The PDK used here is IHP SG13G2 with a modified .lib file: the timing, capacitance and power values were changed, while the .lef, .gds and wire RC files are unchanged. All results below are for the modified .lib, and differ from what the original PDK gives.

### src/rtl/serial_subtractor.sv
// -----------------------------------------------------------------------------
// serial_subtractor
//
// Bit-serial unsigned subtractor. Computes a - b (modulo 2^WIDTH) LSB-first,
// one bit per clock, through a single full-subtract cell with a registered
// borrow. Trades latency (WIDTH+2 cycles per operation including the accept
// edge) for the area of a parallel ripple chain.
//
// Handshake: start is sampled only while ready=1. The operands are captured on
// that accept edge. done pulses for one cycle when difference/borrow have been
// updated. difference/borrow hold until the next completion and never expose
// partial results.
//
// Optional feature (macro SIGNED_OVF_EN):
//   Adds output port 'overflow', the two's-complement overflow flag of a - b,
//   loaded together with difference/borrow at completion.
//
// Ports:
//   clk        in   1      rising-edge clock
//   rst        in   1      asynchronous, active-high reset
//   start      in   1      operation request, sampled only when ready=1
//   a          in   WIDTH  minuend, captured on the accept edge
//   b          in   WIDTH  subtrahend, captured on the accept edge
//   ready      out  1      high in IDLE, decoded from the state register
//   done       out  1      single-cycle pulse, result valid
//   difference out  WIDTH  registered a - b modulo 2^WIDTH
//   borrow     out  1      registered final borrow (1 when a < b unsigned)
//   overflow   out  1      (SIGNED_OVF_EN only) signed overflow of a - b
//
// Parameter WIDTH: operand/result width, legal range 2..32.
// -----------------------------------------------------------------------------
module serial_subtractor #(
    parameter int WIDTH = 8
) (
    input  logic             clk,
    input  logic             rst,
    input  logic             start,
    input  logic [WIDTH-1:0] a,
    input  logic [WIDTH-1:0] b,
    output logic             ready,
    output logic             done,
    output logic [WIDTH-1:0] difference,
`ifdef SIGNED_OVF_EN
    output logic             overflow,
`endif
    output logic             borrow
);

    // Counter just large enough to index WIDTH-1.
    localparam int CW = (WIDTH > 2) ? $clog2(WIDTH) : 1;

    typedef enum logic [1:0] {
        ST_IDLE = 2'd0,
        ST_RUN  = 2'd1,
        ST_DONE = 2'd2
    } state_t;

    state_t           state_r;
    logic [WIDTH-1:0] a_r;
    logic [WIDTH-1:0] b_r;
    // Holds the WIDTH-1 most recently produced bits; the bit being produced
    // this cycle completes the full word in sh_full_s.
    logic [WIDTH-2:0] sh_r;
    logic             br_r;
    logic [CW-1:0]    cnt_r;
`ifdef SIGNED_OVF_EN
    logic             a_msb_r;
    logic             b_msb_r;
`endif

    logic             d_s;
    logic             bo_s;
    logic [WIDTH-1:0] sh_full_s;
    logic             last_s;

    // Difference bit of the full-subtract cell.
    function automatic logic sub_diff(input logic x, input logic y, input logic bin);
        return x ^ y ^ bin;
    endfunction

    // Borrow-out of the full-subtract cell.
    function automatic logic sub_borrow(input logic x, input logic y, input logic bin);
        return (~x & y) | (~(x ^ y) & bin);
    endfunction

    // Single-bit subtract cell and next shift-register word.
    always_comb begin
        d_s       = sub_diff(a_r[0], b_r[0], br_r);
        bo_s      = sub_borrow(a_r[0], b_r[0], br_r);
        sh_full_s = {d_s, sh_r};
        last_s    = (cnt_r == CW'(WIDTH - 1));
    end

    // ready is a pure decode of the state register (no input-to-output path).
    always_comb begin
        if (state_r == ST_IDLE) begin
            ready = 1'b1;
        end else begin
            ready = 1'b0;
        end
    end

    // Control FSM, datapath registers and registered outputs.
    always_ff @(posedge clk or posedge rst) begin
        if (rst) begin
            state_r    <= ST_IDLE;
            a_r        <= {WIDTH{1'b0}};
            b_r        <= {WIDTH{1'b0}};
            sh_r       <= {(WIDTH-1){1'b0}};
            br_r       <= 1'b0;
            cnt_r      <= {CW{1'b0}};
            done       <= 1'b0;
            difference <= {WIDTH{1'b0}};
            borrow     <= 1'b0;
`ifdef SIGNED_OVF_EN
            a_msb_r    <= 1'b0;
            b_msb_r    <= 1'b0;
            overflow   <= 1'b0;
`endif
        end else begin
            done <= 1'b0;
            case (state_r)
                ST_IDLE: begin
                    if (start) begin
                        a_r     <= a;
                        b_r     <= b;
                        br_r    <= 1'b0;
                        cnt_r   <= {CW{1'b0}};
`ifdef SIGNED_OVF_EN
                        a_msb_r <= a[WIDTH-1];
                        b_msb_r <= b[WIDTH-1];
`endif
                        state_r <= ST_RUN;
                    end else begin
                        state_r <= ST_IDLE;
                    end
                end
                ST_RUN: begin
                    br_r  <= bo_s;
                    a_r   <= {1'b0, a_r[WIDTH-1:1]};
                    b_r   <= {1'b0, b_r[WIDTH-1:1]};
                    sh_r  <= sh_full_s[WIDTH-1:1];
                    cnt_r <= cnt_r + CW'(1);
                    if (last_s) begin
                        // The MSB is being produced now, so sh_full_s is the
                        // complete result and bo_s the final borrow.
                        difference <= sh_full_s;
                        borrow     <= bo_s;
`ifdef SIGNED_OVF_EN
                        overflow   <= (a_msb_r ^ b_msb_r) & (a_msb_r ^ d_s);
`endif
                        done       <= 1'b1;
                        state_r    <= ST_DONE;
                    end else begin
                        state_r <= ST_RUN;
                    end
                end
                ST_DONE: begin
                    state_r <= ST_IDLE;
                end
                default: begin
                    state_r <= ST_IDLE;
                end
            endcase
        end
    end

endmodule

### config.mk
export PLATFORM = ihp-sg13g2
export DESIGN_NAME = serial_subtractor
export DESIGN_NICKNAME = d
export VERILOG_FILES = /design/src/rtl/serial_subtractor.sv
export SDC_FILE = /design/constraint.sdc
export NUM_CORES = 1
export LEC_CHECK = 0
export BUFFER_PORTS_ARGS = -buffer_cell sg13g2_buf_2
export CAP_MARGIN = 10
export CORE_UTILIZATION = 51
export CTS_BUF_LIST = sg13g2_buf_8
export DETAILED_ROUTE_END_ITERATION = 16
export HOLD_SLACK_MARGIN = 0.1
export LIB_FILES = /design/modified/sg13g2_stdcell_typ_1p20V_25C.lib
export PLACE_DENSITY_LB_ADDON = 0.3
export SLEW_MARGIN = 40
export SYNTH_ARGS = -nofsm -noshare
export SYNTH_HDL_FRONTEND = slang
export SYNTH_SLANG_ARGS = --single-unit
### constraint.sdc
create_clock -name clk -period 1.65 [get_ports clk]
set_clock_uncertainty 0.1 [all_clocks]
set_input_delay 0.33 -clock clk [delete_from_list [all_inputs] [get_ports clk]]
set_output_delay 0.33 -clock clk [all_outputs]
set_load 0.1 [all_outputs]
### ihp-sg13g2_excerpts/config.mk
# Some lines of ihp-sg13g2/config.mk
# The design's config.mk overrides what is set with ?=.
export DONT_USE_CELLS += \
sg13g2_lgcp_1 \
sg13g2_sighold \
sg13g2_slgcp_1 \
sg13g2_dfrbp_2
export IO_PLACER_V ?= Metal2
export IO_PLACER_H ?= Metal3
export CORE_MARGIN ?= 17.5
export PLACE_DENSITY ?= 0.65
export MIN_ROUTING_LAYER    ?= Metal2
export MAX_ROUTING_LAYER    ?= Metal5
### ihp-sg13g2_excerpts/tech.lef
# Some lines of ihp-sg13g2/lef/sg13g2_tech.lef
LAYER Metal1
  TYPE ROUTING ;
  DIRECTION HORIZONTAL ;
  PITCH 0.42 ;
  WIDTH 0.16 ;
END Metal1
LAYER Metal2
  TYPE ROUTING ;
  DIRECTION VERTICAL ;
  PITCH 0.48 ;
  WIDTH 0.20 ;
END Metal2
LAYER Metal3
  TYPE ROUTING ;
  DIRECTION HORIZONTAL ;
  PITCH 0.42 ;
  WIDTH 0.20 ;
END Metal3
LAYER Metal4
  TYPE ROUTING ;
  DIRECTION VERTICAL ;
  PITCH 0.48 ;
  WIDTH 0.20 ;
END Metal4
LAYER Metal5
  TYPE ROUTING ;
  DIRECTION HORIZONTAL ;
  PITCH 0.42 ;
  WIDTH 0.20 ;
END Metal5
# Some lines of ihp-sg13g2/lef/sg13g2_stdcell.lef
SITE CoreSite
  CLASS CORE ;
  SIZE 0.48 BY 3.78 ;
END CoreSite
### ihp-sg13g2_excerpts/setRC.tcl
# Some lines of ihp-sg13g2/setRC.tcl
# kohm/um and pF/um, for estimates until the routed wires are extracted.
set_layer_rc -layer Metal2 -resistance 2.53519E-03 -capacitance 1.69121E-04
set_layer_rc -layer Metal3 -resistance 1.54329E-03 -capacitance 1.82832E-04
set_layer_rc -layer Metal4 -resistance 6.31424E-04 -capacitance 1.66454E-04
set_layer_rc -layer Metal5 -resistance 6.84051E-04 -capacitance 8.57431E-05
set_wire_rc -signal -resistance 2.07259E-03 -capacitance 1.73072E-04
set_wire_rc -clock -resistance 2.48603E-03 -capacitance 1.44812E-04
### ihp-sg13g2_excerpts/modified/cells.lib
/* modified .lib (not the original values) */
/* An excerpt, not the whole library; the values are the modified ones that the flow read. Cells:
   for some kinds of gate, the type with the most instances after synthesis of the first run. It
   also covers part of the worst setup path after synthesis of the first run. Delay tables are given
   for some arcs of that path, cut to the rows and columns near its slews and loads. Further tables
   are examples, with their first few index points only. Other cells, attributes and tables are
   omitted. */
/* /design/modified/sg13g2_stdcell_typ_1p20V_25C.lib (modified) */
library (sg13g2_stdcell_typ_1p20V_25C) {
  delay_model : table_lookup;
  capacitive_load_unit (1,pf);
  leakage_power_unit : "1pW";
  time_unit : "1ns";
  voltage_unit : "1V";
  input_threshold_pct_fall : 50;
  input_threshold_pct_rise : 50;
  nom_voltage : 1.2;
  output_threshold_pct_fall : 50;
  output_threshold_pct_rise : 50;
  slew_lower_threshold_pct_fall : 20;
  slew_lower_threshold_pct_rise : 20;
  slew_upper_threshold_pct_fall : 80;
  slew_upper_threshold_pct_rise : 80;
  power_lut_template (POWER_7x7ds1) {
    variable_1 : input_transition_time;
    variable_2 : total_output_net_capacitance;
  }
  lu_table_template (TIMING_DELAY_7x7ds1) {
    variable_1 : input_net_transition;
    variable_2 : total_output_net_capacitance;
  }
  power_lut_template (passive_POWER_7x1ds1) {
    variable_1 : input_transition_time;
  }
  cell (sg13g2_a22oi_1) {
    area : 10.8486;
    cell_leakage_power : 216.629;
    pin (Y) {
      direction : "output";
      function : "!((A1*A2)+(B1*B2))";
      timing () {
        related_pin : "A1";
        timing_sense : negative_unate;
        timing_type : combinational;
        cell_rise (TIMING_DELAY_7x7ds1) {
          index_1 ("0.0186, 0.0966");
          index_2 ("0.001, 0.0234");
          values ( \
            "0.0573198, 0.196683", \
            "0.0869497, 0.231987" \
          );
        }
      }
    }
    pin (A1) {
      direction : "input";
      capacitance : 0.00319672;
      rise_capacitance : 0.00317299;
      fall_capacitance : 0.00322045;
    }
    pin (A2) {
      direction : "input";
      capacitance : 0.00318856;
      rise_capacitance : 0.00324147;
      fall_capacitance : 0.00313566;
    }
    pin (B1) {
      direction : "input";
      capacitance : 0.00312901;
      rise_capacitance : 0.0032703;
      fall_capacitance : 0.00298772;
    }
    pin (B2) {
      direction : "input";
      capacitance : 0.00310585;
      rise_capacitance : 0.00317115;
      fall_capacitance : 0.00304056;
    }
  }
  cell (sg13g2_and3_1) {
    area : 12.7008;
    cell_leakage_power : 208.26;
    pin (X) {
      direction : "output";
      function : "(A*B*C)";
      timing () {
        related_pin : "A";
        timing_sense : positive_unate;
        timing_type : combinational;
        cell_rise (TIMING_DELAY_7x7ds1) {
          index_1 ("0.0186, 0.0966, 0.174");
          index_2 ("0.001, 0.0234");
          values ( \
            "0.154629, 0.284674", \
            "0.209324, 0.340247", \
            "0.24914, 0.382703" \
          );
        }
      }
    }
    pin (A) {
      direction : "input";
      capacitance : 0.00286536;
      rise_capacitance : 0.00285732;
      fall_capacitance : 0.0028734;
    }
    pin (B) {
      direction : "input";
      capacitance : 0.00284128;
      rise_capacitance : 0.00288888;
      fall_capacitance : 0.00279369;
    }
    pin (C) {
      direction : "input";
      capacitance : 0.0028504;
      rise_capacitance : 0.00291157;
      fall_capacitance : 0.00278924;
    }
  }
  cell (sg13g2_buf_1) {
    area : 7.2576;
    cell_leakage_power : 145.618;
    pin (X) {
      direction : "output";
      function : "A";
    }
    pin (A) {
      direction : "input";
      capacitance : 0.00278397;
      rise_capacitance : 0.00282006;
      fall_capacitance : 0.00274788;
    }
  }
  cell (sg13g2_buf_4) {
    area : 14.5152;
    pin (X) {
      direction : "output";
      function : "A";
      timing () {
        related_pin : "A";
        timing_sense : positive_unate;
        timing_type : combinational;
        cell_fall (TIMING_DELAY_7x7ds1) {
          index_1 ("0.3294, 0.6408");
          index_2 ("0.001, 0.0936");
          values ( \
            "0.274588, 0.398668", \
            "0.354404, 0.49454" \
          );
        }
      }
    }
    pin (A) {
      direction : "input";
      capacitance : 0.00455364;
      rise_capacitance : 0.00474682;
      fall_capacitance : 0.00436049;
    }
  }
  cell (sg13g2_dfrbpq_1) {
    area : 48.9888;
    cell_leakage_power : 1276.29;
    pin (Q) {
      direction : "output";
      function : "IQ";
      timing () {
        related_pin : "CLK";
        timing_sense : non_unate;
        timing_type : rising_edge;
        cell_fall (TIMING_DELAY_7x7ds1) {
          index_1 ("0.0186, 0.0966, 0.174");
          index_2 ("0.039, 0.0648, 0.108");
          values ( \
            "0.255918, 0.315902, 0.416276", \
            "0.295683, 0.355636, 0.455851", \
            "0.32216, 0.382094, 0.482306" \
          );
        }
      }
    }
    pin (CLK) {
      direction : "input";
      capacitance : 0.00321283;
      rise_capacitance : 0.00344445;
      fall_capacitance : 0.00294261;
      internal_power () {
        rise_power (passive_POWER_7x1ds1) {
          index_1 ("0.0186, 0.0966, 0.174");
          values ( \
            "0.0124829, 0.0120464, 0.0120762" \
          );
        }
      }
    }
    pin (D) {
      direction : "input";
      capacitance : 0.00164676;
      rise_capacitance : 0.00163505;
      fall_capacitance : 0.00165848;
    }
    pin (RESET_B) {
      direction : "input";
      capacitance : 0.00590053;
      rise_capacitance : 0.00591204;
      fall_capacitance : 0.00589092;
    }
    ff (IQ,IQN) {
      clear : "RESET_B'";
      clocked_on : "CLK";
      next_state : "D";
    }
  }
  cell (sg13g2_inv_1) {
    area : 5.4432;
    cell_leakage_power : 108.366;
    pin (Y) {
      direction : "output";
      function : "!(A)";
      timing () {
        related_pin : "A";
        timing_sense : negative_unate;
        timing_type : combinational;
        cell_rise (TIMING_DELAY_7x7ds1) {
          index_1 ("0.0186, 0.0966, 0.174");
          index_2 ("0.001, 0.0234");
          values ( \
            "0.0300245, 0.123949", \
            "0.0581568, 0.185973", \
            "0.0722106, 0.235104" \
          );
        }
      }
    }
    pin (A) {
      direction : "input";
      capacitance : 0.00335492;
      rise_capacitance : 0.00341546;
      fall_capacitance : 0.00329438;
    }
  }
  cell (sg13g2_mux2_1) {
    area : 18.144;
    cell_leakage_power : 332.558;
    pin (X) {
      direction : "output";
      function : "(!S*A0)+(S*A1)";
      timing () {
        related_pin : "A0";
        timing_sense : positive_unate;
        timing_type : combinational;
        cell_rise (TIMING_DELAY_7x7ds1) {
          index_1 ("0.0186, 0.0966, 0.174");
          index_2 ("0.001, 0.0234");
          values ( \
            "0.125198, 0.23711", \
            "0.181476, 0.293915", \
            "0.219773, 0.333627" \
          );
        }
      }
      internal_power () {
        related_pin : "S";
        rise_power (POWER_7x7ds1) {
          index_1 ("0.0186, 0.0966, 0.174");
          index_2 ("0.001, 0.0234");
          values ( \
            "0.012889, 0.0134295", \
            "0.0127593, 0.0132724", \
            "0.012715, 0.0131275" \
          );
        }
      }
    }
    pin (A0) {
      direction : "input";
      capacitance : 0.00342008;
      rise_capacitance : 0.0034723;
      fall_capacitance : 0.00336784;
    }
    pin (A1) {
      direction : "input";
      capacitance : 0.00354807;
      rise_capacitance : 0.00360009;
      fall_capacitance : 0.00349605;
    }
    pin (S) {
      direction : "input";
      capacitance : 0.00621188;
      rise_capacitance : 0.00626881;
      fall_capacitance : 0.00615496;
    }
  }
  cell (sg13g2_nand2_1) {
    area : 7.2576;
    cell_leakage_power : 122.681;
    pin (Y) {
      direction : "output";
      function : "!(A*B)";
      timing () {
        related_pin : "A";
        timing_sense : negative_unate;
        timing_type : combinational;
        cell_rise (TIMING_DELAY_7x7ds1) {
          index_1 ("0.174, 0.3294");
          index_2 ("0.001, 0.0234, 0.039");
          values ( \
            "0.0850615, 0.256394, 0.335091", \
            "0.105716, 0.338625, 0.437429" \
          );
        }
      }
    }
    pin (A) {
      direction : "input";
      capacitance : 0.00323224;
      rise_capacitance : 0.00327896;
      fall_capacitance : 0.00318553;
    }
    pin (B) {
      direction : "input";
      capacitance : 0.00333549;
      rise_capacitance : 0.00346755;
      fall_capacitance : 0.00320342;
    }
  }
  cell (sg13g2_nand3_1) {
    area : 9.072;
    pin (Y) {
      direction : "output";
      function : "!(A*B*C)";
      timing () {
        related_pin : "C";
        timing_sense : negative_unate;
        timing_type : combinational;
        cell_fall (TIMING_DELAY_7x7ds1) {
          index_1 ("1.263, 2.5074");
          index_2 ("0.001, 0.0234, 0.039");
          values ( \
            "0.300054, 0.762549, 0.975474", \
            "0.390856, 1.02122, 1.30732" \
          );
        }
      }
    }
    pin (A) {
      direction : "input";
      capacitance : 0.00322534;
      rise_capacitance : 0.00326563;
      fall_capacitance : 0.00318506;
    }
    pin (B) {
      direction : "input";
      capacitance : 0.00337063;
      rise_capacitance : 0.0034887;
      fall_capacitance : 0.00325256;
    }
    pin (C) {
      direction : "input";
      capacitance : 0.00333667;
      rise_capacitance : 0.00347228;
      fall_capacitance : 0.00320106;
    }
  }
  cell (sg13g2_nor2_1) {
    area : 7.2576;
    pin (Y) {
      direction : "output";
      function : "!(A+B)";
      timing () {
        related_pin : "B";
        timing_sense : negative_unate;
        timing_type : combinational;
        cell_rise (TIMING_DELAY_7x7ds1) {
          index_1 ("0.0186, 0.0966");
          index_2 ("0.0648, 0.108");
          values ( \
            "0.601151, 0.968568", \
            "0.654394, 1.02243" \
          );
        }
      }
    }
    pin (A) {
      direction : "input";
      capacitance : 0.00301027;
      rise_capacitance : 0.00298206;
      fall_capacitance : 0.00303849;
    }
    pin (B) {
      direction : "input";
      capacitance : 0.00288987;
      rise_capacitance : 0.00296284;
      fall_capacitance : 0.00281689;
    }
  }
  cell (sg13g2_nor2b_1) {
    area : 9.072;
    cell_leakage_power : 160.217;
    pin (Y) {
      direction : "output";
      function : "!(A+!B_N)";
    }
    pin (A) {
      direction : "input";
      capacitance : 0.00289425;
      rise_capacitance : 0.00296741;
      fall_capacitance : 0.00282108;
    }
    pin (B_N) {
      direction : "input";
      capacitance : 0.00224327;
      rise_capacitance : 0.00227317;
      fall_capacitance : 0.00221338;
    }
  }
  cell (sg13g2_o21ai_1) {
    area : 9.072;
    cell_leakage_power : 238.083;
    pin (Y) {
      direction : "output";
      function : "!((A1+A2)*B1)";
      timing () {
        related_pin : "A1";
        timing_sense : negative_unate;
        timing_type : combinational;
        cell_rise (TIMING_DELAY_7x7ds1) {
          index_1 ("0.0186, 0.0966");
          index_2 ("0.001, 0.0234");
          values ( \
            "0.108952, 0.364512", \
            "0.155418, 0.417332" \
          );
        }
      }
      internal_power () {
        related_pin : "B1";
        rise_power (POWER_7x7ds1) {
          index_1 ("0.0186, 0.0966, 0.174");
          index_2 ("0.001, 0.0234");
          values ( \
            "0.00158805, 0.00206962", \
            "0.00144423, 0.0018483", \
            "0.00158327, 0.00171265" \
          );
        }
      }
    }
    pin (A1) {
      direction : "input";
      capacitance : 0.00455159;
      rise_capacitance : 0.00467664;
      fall_capacitance : 0.00442654;
    }
    pin (A2) {
      direction : "input";
      capacitance : 0.00450981;
      rise_capacitance : 0.00476218;
      fall_capacitance : 0.00425744;
    }
    pin (B1) {
      direction : "input";
      capacitance : 0.004333;
      rise_capacitance : 0.00445449;
      fall_capacitance : 0.00421151;
    }
  }
  cell (sg13g2_xnor2_1) {
    area : 14.5152;
    cell_leakage_power : 465.493;
    pin (Y) {
      direction : "output";
      function : "!(A^B)";
      timing () {
        related_pin : "A";
        timing_sense : non_unate;
        timing_type : combinational;
        cell_rise (TIMING_DELAY_7x7ds1) {
          index_1 ("0.0186, 0.0966, 0.174");
          index_2 ("0.001, 0.0234");
          values ( \
            "0.0674512, 0.231155", \
            "0.101603, 0.271043", \
            "0.122819, 0.305495" \
          );
        }
      }
    }
    pin (A) {
      direction : "input";
      capacitance : 0.00640884;
      rise_capacitance : 0.00644668;
      fall_capacitance : 0.006371;
    }
    pin (B) {
      direction : "input";
      capacitance : 0.00580067;
      rise_capacitance : 0.00582496;
      fall_capacitance : 0.00577639;
    }
  }
}
(results with the modified .lib)
## Use of the excerpt's cells after synthesis of the first run

Cells by type:

| library cell | count | area of all instances (um^2) |
|---|---|---|
| dfrbpq_1 | 38 | 1861.6 |
| o21ai_1 | 31 | 281.2 |
| a22oi_1 | 22 | 238.7 |
| mux2_1 | 17 | 308.4 |
| nor2b_1 | 6 | 54.4 |
| buf_1 | 6 | 43.5 |
| inv_1 | 5 | 27.2 |
| nand2_1 | 3 | 21.8 |
| xnor2_1 | 2 | 29.0 |
| nand3_1 | 2 | 18.1 |
| nor2_1 | 2 | 14.5 |
| buf_4 | 1 | 14.5 |
| and3_1 | 1 | 12.7 |
| types not in the excerpt (10) | 13 | 159.7 |
| all cells | 149 | 3085.5 |

## Cell delays on the worst setup path before layout of the first run

Ideal clock, no wire load.

| start of the path | value |
|---|---|
| path type | register to register |
| clock arrival at the launching flip-flop | 0.0000 ns |

Arcs:

| library cell | timing arc | edges | slew at the input (ns) | load capacitance (pF) | cell delay (ns) |
|---|---|---|---|---|---|
| dfrbpq_1 | CLK->Q | rise->fall | 0.0000 | 0.1044 | 0.3984 |
| buf_4 | A->X | fall->fall | 0.3364 | 0.0218 | 0.3043 |
| nor2_1 | B->Y | fall->rise | 0.0772 | 0.1069 | 1.0000 |
| nand3_1 | C->Y | rise->fall | 1.3011 | 0.0032 | 0.3485 |
| nand2_1 | A->Y | fall->rise | 0.2789 | 0.0016 | 0.1050 |

| at the end point | value |
|---|---|
| data arrival time | 2.1562 ns |
| required time | 1.4032 ns |
| slack | -0.7530 ns |

(results with the modified .lib)
==> out/metrics.yaml, run 1 <==
setup_path:
  critPathArrivalTime_ns: 1.68
  slowest_stage: "and3_2"
  path_buf_inv: 1
  critPathKind: "flop to flop"
  cpPeakStageDelay_ns: 0.32
  crit_path_end_kind: "flop"
  r2r_cells: 4
  cp_max_fo: 8
  worstReg2RegStart: "state_r[0]$_DFF_PP0_"
  crit_family: "simple AND/OR/NAND/NOR gates"
  regToRegSetupSlack_ns: 0.08
  start_kind: "flop"
  path_cells: "nor2b_2, and3_2, buf_8, mux2_1"
  r2r_end: "difference[7]$_DFFE_PP0P_"
  worstPathRequired_ns: 1.76
place:
  gp_congestion: 0.511
  dpl.hpwl_mm: 3.99
  io_buffers: 29
  dp.cells: 188
final_layout:
  nNetsFinal: 219
  area_growth_pct: 19.0
  fin_cells: 200
  final_common_cell: "dfrbpq_1"
  drive_above_1_share_pct: 26.0
  layout_common_cells: "37 x dfrbpq_1, 33 x buf_2, 31 x o21ai_1"
  diodes: 0
  multi_input_area_um2: 1090
  fillerInstances: 286
  regArea_um2: 1860
grt:
  antenna_found_initial: 0
  grt.total_usage_pct: 6.19
  grt_pass1_vias: 1310
  grt_pass1_wl_mm: 8.24
  grt_max_degree: 9
  grt-ovfl-total: 0
synthesis:
  yosysWarnings: 1
  synth_area_um2: 3090
  netlist_instances: 149
  seq_area_frac_synth_pct: 60.3
  ys_seq_elements: 38
  synth_fp_nets: 168
  syn_area_per_cell_um2: 20.7
  ys.flop_type: "dfrbpq_1"
  ys_types: 23
floorplan:
  die_h_um: 113
  die-area_um2: 12700
  core_um2: 5840
  taps: 0
  fp-row-count: 20
  pin_count: 30
  start_util_pct: 52.8
  fp.dieW_um: 113
route:
  avgViaCountPerCell: 6.34
  wl_metal3_mm: 2.21
  dr_total_vias: 1267
  drt_iter0_drc: 80
  firstDrtPassIters: 4
  wl_metal4_um: 159
  routed_wl_mm: 5.21
  drt-metal2-wl_mm: 2.84
  wire_per_inst_um: 26.1
  postRouteAntennaNets: 0
  drc: 0
cts:
  clockRootBuffer: "buf_8"
  cts_sinks: 38
  h-tree-depth: 3
  cts_made_buffers: 9
  cts_buffer_depth: 2
  path_clk_slew_ns: 0.05
  clk_latency_ns: 0.34
  cts_tree: "done"
timing:
  period_minus_slack_ns: 1.57
  relSlewSlack_pct: 82.5
  tightest_slew_ns: 0.440
  setup_violations: 0
  drv_slew: 0
  finalCritPeriodShare_pct: 94.9
  max_freq_mhz: 638
  hold_violations: 0
  finalSetupTns_ns: 0
  drv_fanout: 0
  whs_ns: 0.169
worst_hold_path:
  min_path_type: "primary input to flop"
  hold_depth: 3
  worstHoldStart: "b[7]"
  min_to: "b_r[7]$_DFFE_PP0P_"
run_status:
  outcome: "completed"
power:
  total_power_mw: 4.46
  leakage_nw: 267
  irDropWorstVdd_mv: 8.14
  powerDensity_nw_per_um2: 1210
job:
  max_cap_violations: 0
## logic make-up after synthesis
kind of cell | synth area share, %
compound gates | 17.4
flops | 60.3
simple gates | 6.70
mux | 10.0
buf+inv | 4.59
xor+xnor | 0.941
## power by group
group	internal [mW]	switching [mW]	total (mW)
combinational	0.595	0.757	1.35
sequential	2.01	0.211	2.22
clock	0.618	0.266	0.884
total	3.22	1.23	4.46
## layout make-up
cell class | instances | area share [%]
sequential | 38 | 50.7
multi-input combinational | 96 | 29.6
clock inverter | 2 | 0.296
clock buffer | 9 | 5.78
inverter | 5 | 0.791
timing repair buffer | 50 | 12.8
## cell usage after synthesis, types with 2 or more instances
library cell / n / area, µm²
a21oi_1: 2 / 18.1
a22oi_1: 22 / 239
buf_1: 6 / 43.5
buf_8: 2 / 47.2
dfrbpq_1: 38 / 1860
inv_1: 5 / 27.2
mux2_1: 17 / 308
nand2_1: 3 / 21.8
nand2b_1: 2 / 18.1
nand3_1: 2 / 18.1
nor2_1: 2 / 14.5
nor2b_1: 6 / 54.4
o21ai_1: 31 / 281
xnor2_1: 2 / 29.0
## worst min-delay path, stage by stage
cell and delay (ns):
buf_2 0.10, nand3_1 0.07, nand2_1 0.07
## what timing repair did
item	4_1_cts	5_1_grt
gates resized for setup	1	2
hold buffers	0	0
setup endpoints to repair	1	12
setup buffers	0	1
pin swaps	0	1
gates cloned	0	0
## per-layer routing
layer / up-vias / track usage [%] / share of wire, %
Metal5: - / 0 / 0
Metal4: 0 / 0 / 3.1
Metal3: 22 / 9.09 / 42
Metal2: 568 / 16.6 / 54
Metal1: 677 / - / -
## through the flow
step	util (%)	setup WS [ns]	cell area, µm²
global placement	58.6	0.126	3430
detailed placement	58.6	0.0673	3430
CTS	62.5	0.0357	3650
finish	62.9	0.0838	3670
global route	62.9	-0.00163	3670
floorplan	-	-0.150	3100
## how the worst max path moves through the flow
stage,startpoint,end,slack (ns),cells past startpoint
after CTS,state_r[0]$_DFF_PP0_,ready,0.04,2
after detailed placement,state_r[0]$_DFF_PP0_,difference[7]$_DFFE_PP0P_,0.07,4
final,state_r[0]$_DFF_PP0_,difference[7]$_DFFE_PP0P_,0.08,4
after floorplan,done$_DFF_PP0_,borrow$_DFFE_PP0P_,-0.15,6
after global routing,state_r[0]$_DFF_PP0_,difference[7]$_DFFE_PP0P_,-0.002,4
after global placement,state_r[0]$_DFF_PP0_,difference[0]$_DFFE_PP0P_,0.13,4
## sequential cells by signal, indices dropped and copies added, names as in the netlist
| register | cells |
|---|---|
| difference | 8 |
| done | 1 |
| b_r | 8 |
| a_r | 8 |
| br_r | 1 |
| sh_r | 7 |
| cnt_r | 3 |
| borrow | 1 |
| state_r | 1 |
Note: power is estimated with default switching activity, not from simulation.
==> run 2: changes to the inputs <==
==> constraint.sdc (replaced) <==
create_clock -name clk -period 1.65 [get_ports clk]
set_clock_uncertainty 0.1 [all_clocks]
set_input_delay 0.165 -clock clk [delete_from_list [all_inputs] [get_ports clk]]
set_output_delay 0.165 -clock clk [all_outputs]
set_load 0.1 [all_outputs]
(results with the modified .lib)
==> run 2 against run 1 <==
Cell count is 10% higher. Sequential share of layout area decreased by 3.9 points. Via count grew 13%. Non-clock buffer count up 20. Global-route usage grew 0.45 points. Sequential cell count did not move. Fmax fell by 1.7%. Critical path type is now flop to output port. Largest power group unchanged.
==> out/metrics.yaml, run 2 (synthesized netlist as in run 1, its figures left out) <==
run_status:
  outcome: "completed"
route:
  drc: 0
  dr_total_vias: 1436
  firstDrtPassIters: 4
  wire_per_inst_um: 25.9
  routed_wl_mm: 5.69
  avgViaCountPerCell: 6.53
  postRouteAntennaNets: 0
  drt_iter0_drc: 129
setup_path:
  path_cells: "buf_2, nor2_2, buf_8"
  start_kind: "flop"
  critPathKind: "flop to output port"
  cpPeakStageDelay_ns: 0.28
  cp_max_fo: 8
  worstPathRequired_ns: 1.38
  slowest_stage: "buf_8"
  crit_path_end_kind: "output port"
  critPathArrivalTime_ns: 1.33
grt:
  antenna_found_initial: 0
  grt-ovfl-total: 0
  grt_pass1_vias: 1391
  grt_pass1_wl_mm: 9.02
  grt_max_degree: 9
  grt.total_usage_pct: 6.64
final_layout:
  final_common_cell: "dfrbpq_1"
  top_regs: "a_r x8, b_r x8, difference x8"
  fin_cells: 220
  area_growth_pct: 28.8
  utilization_pct: 68.0
  nNetsFinal: 239
  diodes: 0
  final_cell_area_um2: 3980
  fillerInstances: 266
  layout_common_cells: "37 x dfrbpq_1, 31 x o21ai_1, 29 x buf_2"
  drive_above_1_share_pct: 21.8
floorplan:
  start_util_pct: 52.8
  taps: 0
  die_h_um: 113
  pin_count: 30
  fp.dieW_um: 113
  core_um2: 5840
  die-area_um2: 12700
  fp-row-count: 20
place:
  io_buffers: 29
  gp_congestion: 0.495
  dp_slack_ns: 0.0463
  dpl.hpwl_mm: 4.13
  place_area_um2: 3430
  dp.cells: 190
timing:
  max_freq_mhz: 627
  period_minus_slack_ns: 1.59
  drv_fanout: 0
  setup_violations: 0
  whs_ns: 0.158
  fin_ws_ns: 0.0562
  finalCritPeriodShare_pct: 96.6
  drv_slew: 0
  rsz0062_at_grt: "true"
  hold_violations: 0
  tightest_slew_ns: 0.489
  relSlewSlack_pct: 80.5
cts:
  clk_latency_ns: 0.34
  h-tree-depth: 3
  path_clk_slew_ns: 0.05
  cts_sinks: 38
  cts_buffer_depth: 2
  cts_tree: "done"
  clockRootBuffer: "buf_8"
  cts_made_buffers: 9
worst_hold_path:
  min_path_type: "primary input to flop"
power:
  leakage_nw: 246
  powerDensity_nw_per_um2: 1140
  irDropWorstVdd_mv: 11.1
job:
  max_cap_violations: 0
-- run 2: changes by cell type in the layout (fill, tap and decap cells not counted), sizes merged --
cell	delta
dlygate4sd3	+17
buf	+3
-- run 2: worst max-delay path, delay by kind of cell (launching register included) --
kind	cells	cell delay, ns
and+or+nand+nor	1	0.22
DFF	1	0.24
buffers and inverters	2	0.53
-- run 2: per-stage QoR --
| step | total power, mW | TNS (ns) |
|---|---|---|
| detailed placement | 3.60 | 0 |
| global route | 4.71 | -0.0432 |
| floorplan | 3.30 | -1.40 |
| global placement | 3.55 | 0 |
| finish | 4.53 | 0 |
| CTS | 4.53 | 0 |
-- run 2: metal layers --
metal | vias up | global-route usage, % | routed length (µm)
Metal5 | - | 0 | 0
Metal2 | 670 | 19.1 | 3280
Metal4 | 0 | 0 | 230
Metal1 | 719 | - | -
Metal3 | 47 | 8.75 | 2180
-- run 2: cell type report --
class / count / area, µm² / area share (%)
Clock buffer: 9 / 212 / 5.34
Clock inverter: 2 / 10.9 / 0.274
Inverter: 5 / 27.2 / 0.685
Multi-Input combinational cell: 96 / 1090 / 27.4
Sequential cell: 38 / 1860 / 46.9
Timing Repair Buffer: 70 / 771 / 19.4
-- run 2: timing repair --
action                                  CTS  global route
pin swaps                                 0             1
setup buffers                             0             2
endpoints found under the setup margin    2            15
hold endpoints to repair                 15             0
hold buffers                             17             0
resized for setup                         3             2
-- run 2: report_power, final --
part / internal (mW) / total (mW) / switching [mW]
Sequential: 2.01 / 2.21 / 0.197
Combinational: 0.649 / 1.45 / 0.798
Clock: 0.618 / 0.875 / 0.257
Total: 3.28 / 4.53 / 1.25
-- run 2: worst paths after layout --
kind                                       from                         to  slack, ns  depth (start not counted)
min in group asynchronous                   rst        sh_r[6]$_DFFE_PP0P_       0.19                          2
hold / removal                            start         b_r[1]$_DFFE_PP0P_       0.16                          3
max in group asynchronous                   rst  difference[4]$_DFFE_PP0P_       0.69                          3
setup reg to reg           state_r[0]$_DFF_PP0_  difference[2]$_DFFE_PP0P_       0.09                          4
setup / recovery                 done$_DFF_PP0_                      ready       0.06                          3
hold reg to reg              b_r[1]$_DFFE_PP0P_         b_r[1]$_DFFE_PP0P_       0.30                          2
==> run 3: changes to the inputs <==
CORE_MARGIN = 20   (was default)
REMOVE_ABC_BUFFERS = 1   (was default)
(results with the modified .lib)
==> run 3 against run 2 <==
Sequential power about the same. Sequential share of layout area is 0.061 points higher. Routed wire length is 1.7% higher. Sequential cell count unchanged. Non-clock buffer count is 1 higher. Setup slack better by 0.043 ns. Cell count rose by 0.45%. Count of clock-buffer cells in the layout is the same.
==> out/metrics.yaml, run 3 (synthesized netlist as in run 1, its figures left out) <==
final_layout:
  area_growth_pct: 28.5
  utilization_pct: 71.5
  final_cell_area_um2: 3970
  top_regs: "a_r x8, b_r x8, difference x8"
  drive_above_1_share_pct: 21.7
  nNetsFinal: 240
  final_common_cell: "dfrbpq_1"
  fin_cells: 221
  diodes: 0
  layout_common_cells: "38 x dfrbpq_1, 32 x buf_2, 31 x o21ai_1"
route:
  dr_total_vias: 1437
  drt-metal2-wl_mm: 3.19
  wire_per_inst_um: 26.2
  avgViaCountPerCell: 6.50
  wl_metal4_um: 189
  routed_wl_mm: 5.79
  postRouteAntennaNets: 0
  firstDrtPassIters: 4
  wl_metal3_mm: 2.40
  drc: 0
  drt_iter0_drc: 94
setup_path:
  worstPathRequired_ns: 1.76
  regToRegSetupSlack_ns: 0.1
  crit_path_end_kind: "flop"
  r2r_cells: 4
  critPathKind: "flop to flop"
  cp_max_fo: 5
  startpoint: "cnt_r[1]$_DFFE_PP0P_"
  endpoint: "difference[0]$_DFFE_PP0P_"
  start_kind: "flop"
  worstReg2RegStart: "cnt_r[1]$_DFFE_PP0P_"
  r2r_end: "difference[0]$_DFFE_PP0P_"
  critPathArrivalTime_ns: 1.66
cts:
  clockRootBuffer: "buf_8"
  cts_tree: "done"
  h-tree-depth: 3
  cts_made_buffers: 9
  cts_buffer_depth: 2
  cts_setup_buffers: 0
  clk_latency_ns: 0.34
  cts_sinks: 38
  path_clk_slew_ns: 0.05
timing:
  relSlewSlack_pct: 80.5
  drv_fanout: 0
  max_freq_mhz: 645
  whs_ns: 0.119
  drv_slew: 0
  hold_violations: 0
  period_minus_slack_ns: 1.55
  finalCritPeriodShare_pct: 94.0
  setup_violations: 0
  tightest_slew_ns: 0.489
floorplan:
  start_util_pct: 55.6
  pin_count: 30
  core_um2: 5550
  die_h_um: 118
  die-area_um2: 13900
  fp.dieW_um: 118
  fp-row-count: 19
  taps: 0
grt:
  grt_pass1_wl_mm: 9.27
  grt-ovfl-total: 0
  grt_max_degree: 9
  grt.total_usage_pct: 6.03
  antenna_found_initial: 0
  grt_pass1_vias: 1439
run_status:
  outcome: "completed"
place:
  dpl.hpwl_mm: 4.24
  gp_congestion: 0.531
  place_area_um2: 3450
  io_buffers: 29
  dp.cells: 194
power:
  irDropWorstVdd_mv: 6.55
  powerDensity_nw_per_um2: 1140
  total_power_mw: 4.53
  leakage_nw: 221
job:
  max_cap_violations: 0
worst_hold_path:
  min_path_type: "primary input to flop"
[run 3: cell count changes in the layout (fill, tap and decap cells not counted)]
cell,delta
nor2b_1,+1
buf_2,+3
nor2b_2,-1
dfrbpq_2,-1
buf_4,-1
dfrbpq_1,+1
dlygate4sd3_1,-1
[run 3: cell type report]
type                       instances  area [µm²]
sequential                        38        1860
fill                             235        1580
multi-input combinational         96        1090
timing repair buffer              71         767
clock buffer                       9         212
inverter                           5        27.2
clock inverter                     2        10.9
[run 3: report_power, final]
group | total (mW) | switching, mW | internal, mW
combinational | 1.45 | 0.802 | 0.648
sequential | 2.20 | 0.191 | 2.01
clock | 0.882 | 0.264 | 0.618
[run 3: repair_timing]
item	CTS	global route
endpoints found under the setup margin	2	5
gates resized for setup	4	3
endpoints found under the hold margin	15	0
hold buffers	16	0
[run 3: worst min-delay path by stage]
stage | end | from | slack [ns] | cells past startpoint
floorplan | a_r[7]$_DFFE_PP0P_ | start | 0.21 | 2
global placement | a_r[7]$_DFFE_PP0P_ | a_r[7]$_DFFE_PP0P_ | 0.28 | 2
detailed placement | b_r[1]$_DFFE_PP0P_ | b_r[1]$_DFFE_PP0P_ | 0.28 | 2
CTS | b_r[1]$_DFFE_PP0P_ | start | 0.12 | 3
global route | b_r[7]$_DFFE_PP0P_ | start | 0.12 | 3
finish | b_r[7]$_DFFE_PP0P_ | start | 0.12 | 3
[run 3: routing by layer]
| metal | GRT usage, % | vias to the layer above | part of all wire [%] |
|---|---|---|---|
| Metal1 | - | 722 | - |
| Metal2 | 16.6 | 674 | 55 |
| Metal3 | 8.55 | 41 | 41 |
| Metal4 | 0 | 0 | 3.3 |
| Metal5 | 0 | - | 0 |
[run 3: through the flow]
stage	setup WS, ns	TNS, ns
3_5_place_dp	0.121	0
5_1_grt	-0.00651	-0.00651
6_report	0.0987	0
4_1_cts	0.0517	0
2_1_floorplan	-1.21	-19.05
3_3_place_gp	0.153	0
[run 3: critical path, stage by stage, from the launching register on]
cell	delay, ns
dfrbpq_1	0.25
and2_1	0.24
and3_2	0.32
buf_2	0.23
mux2_1	0.29
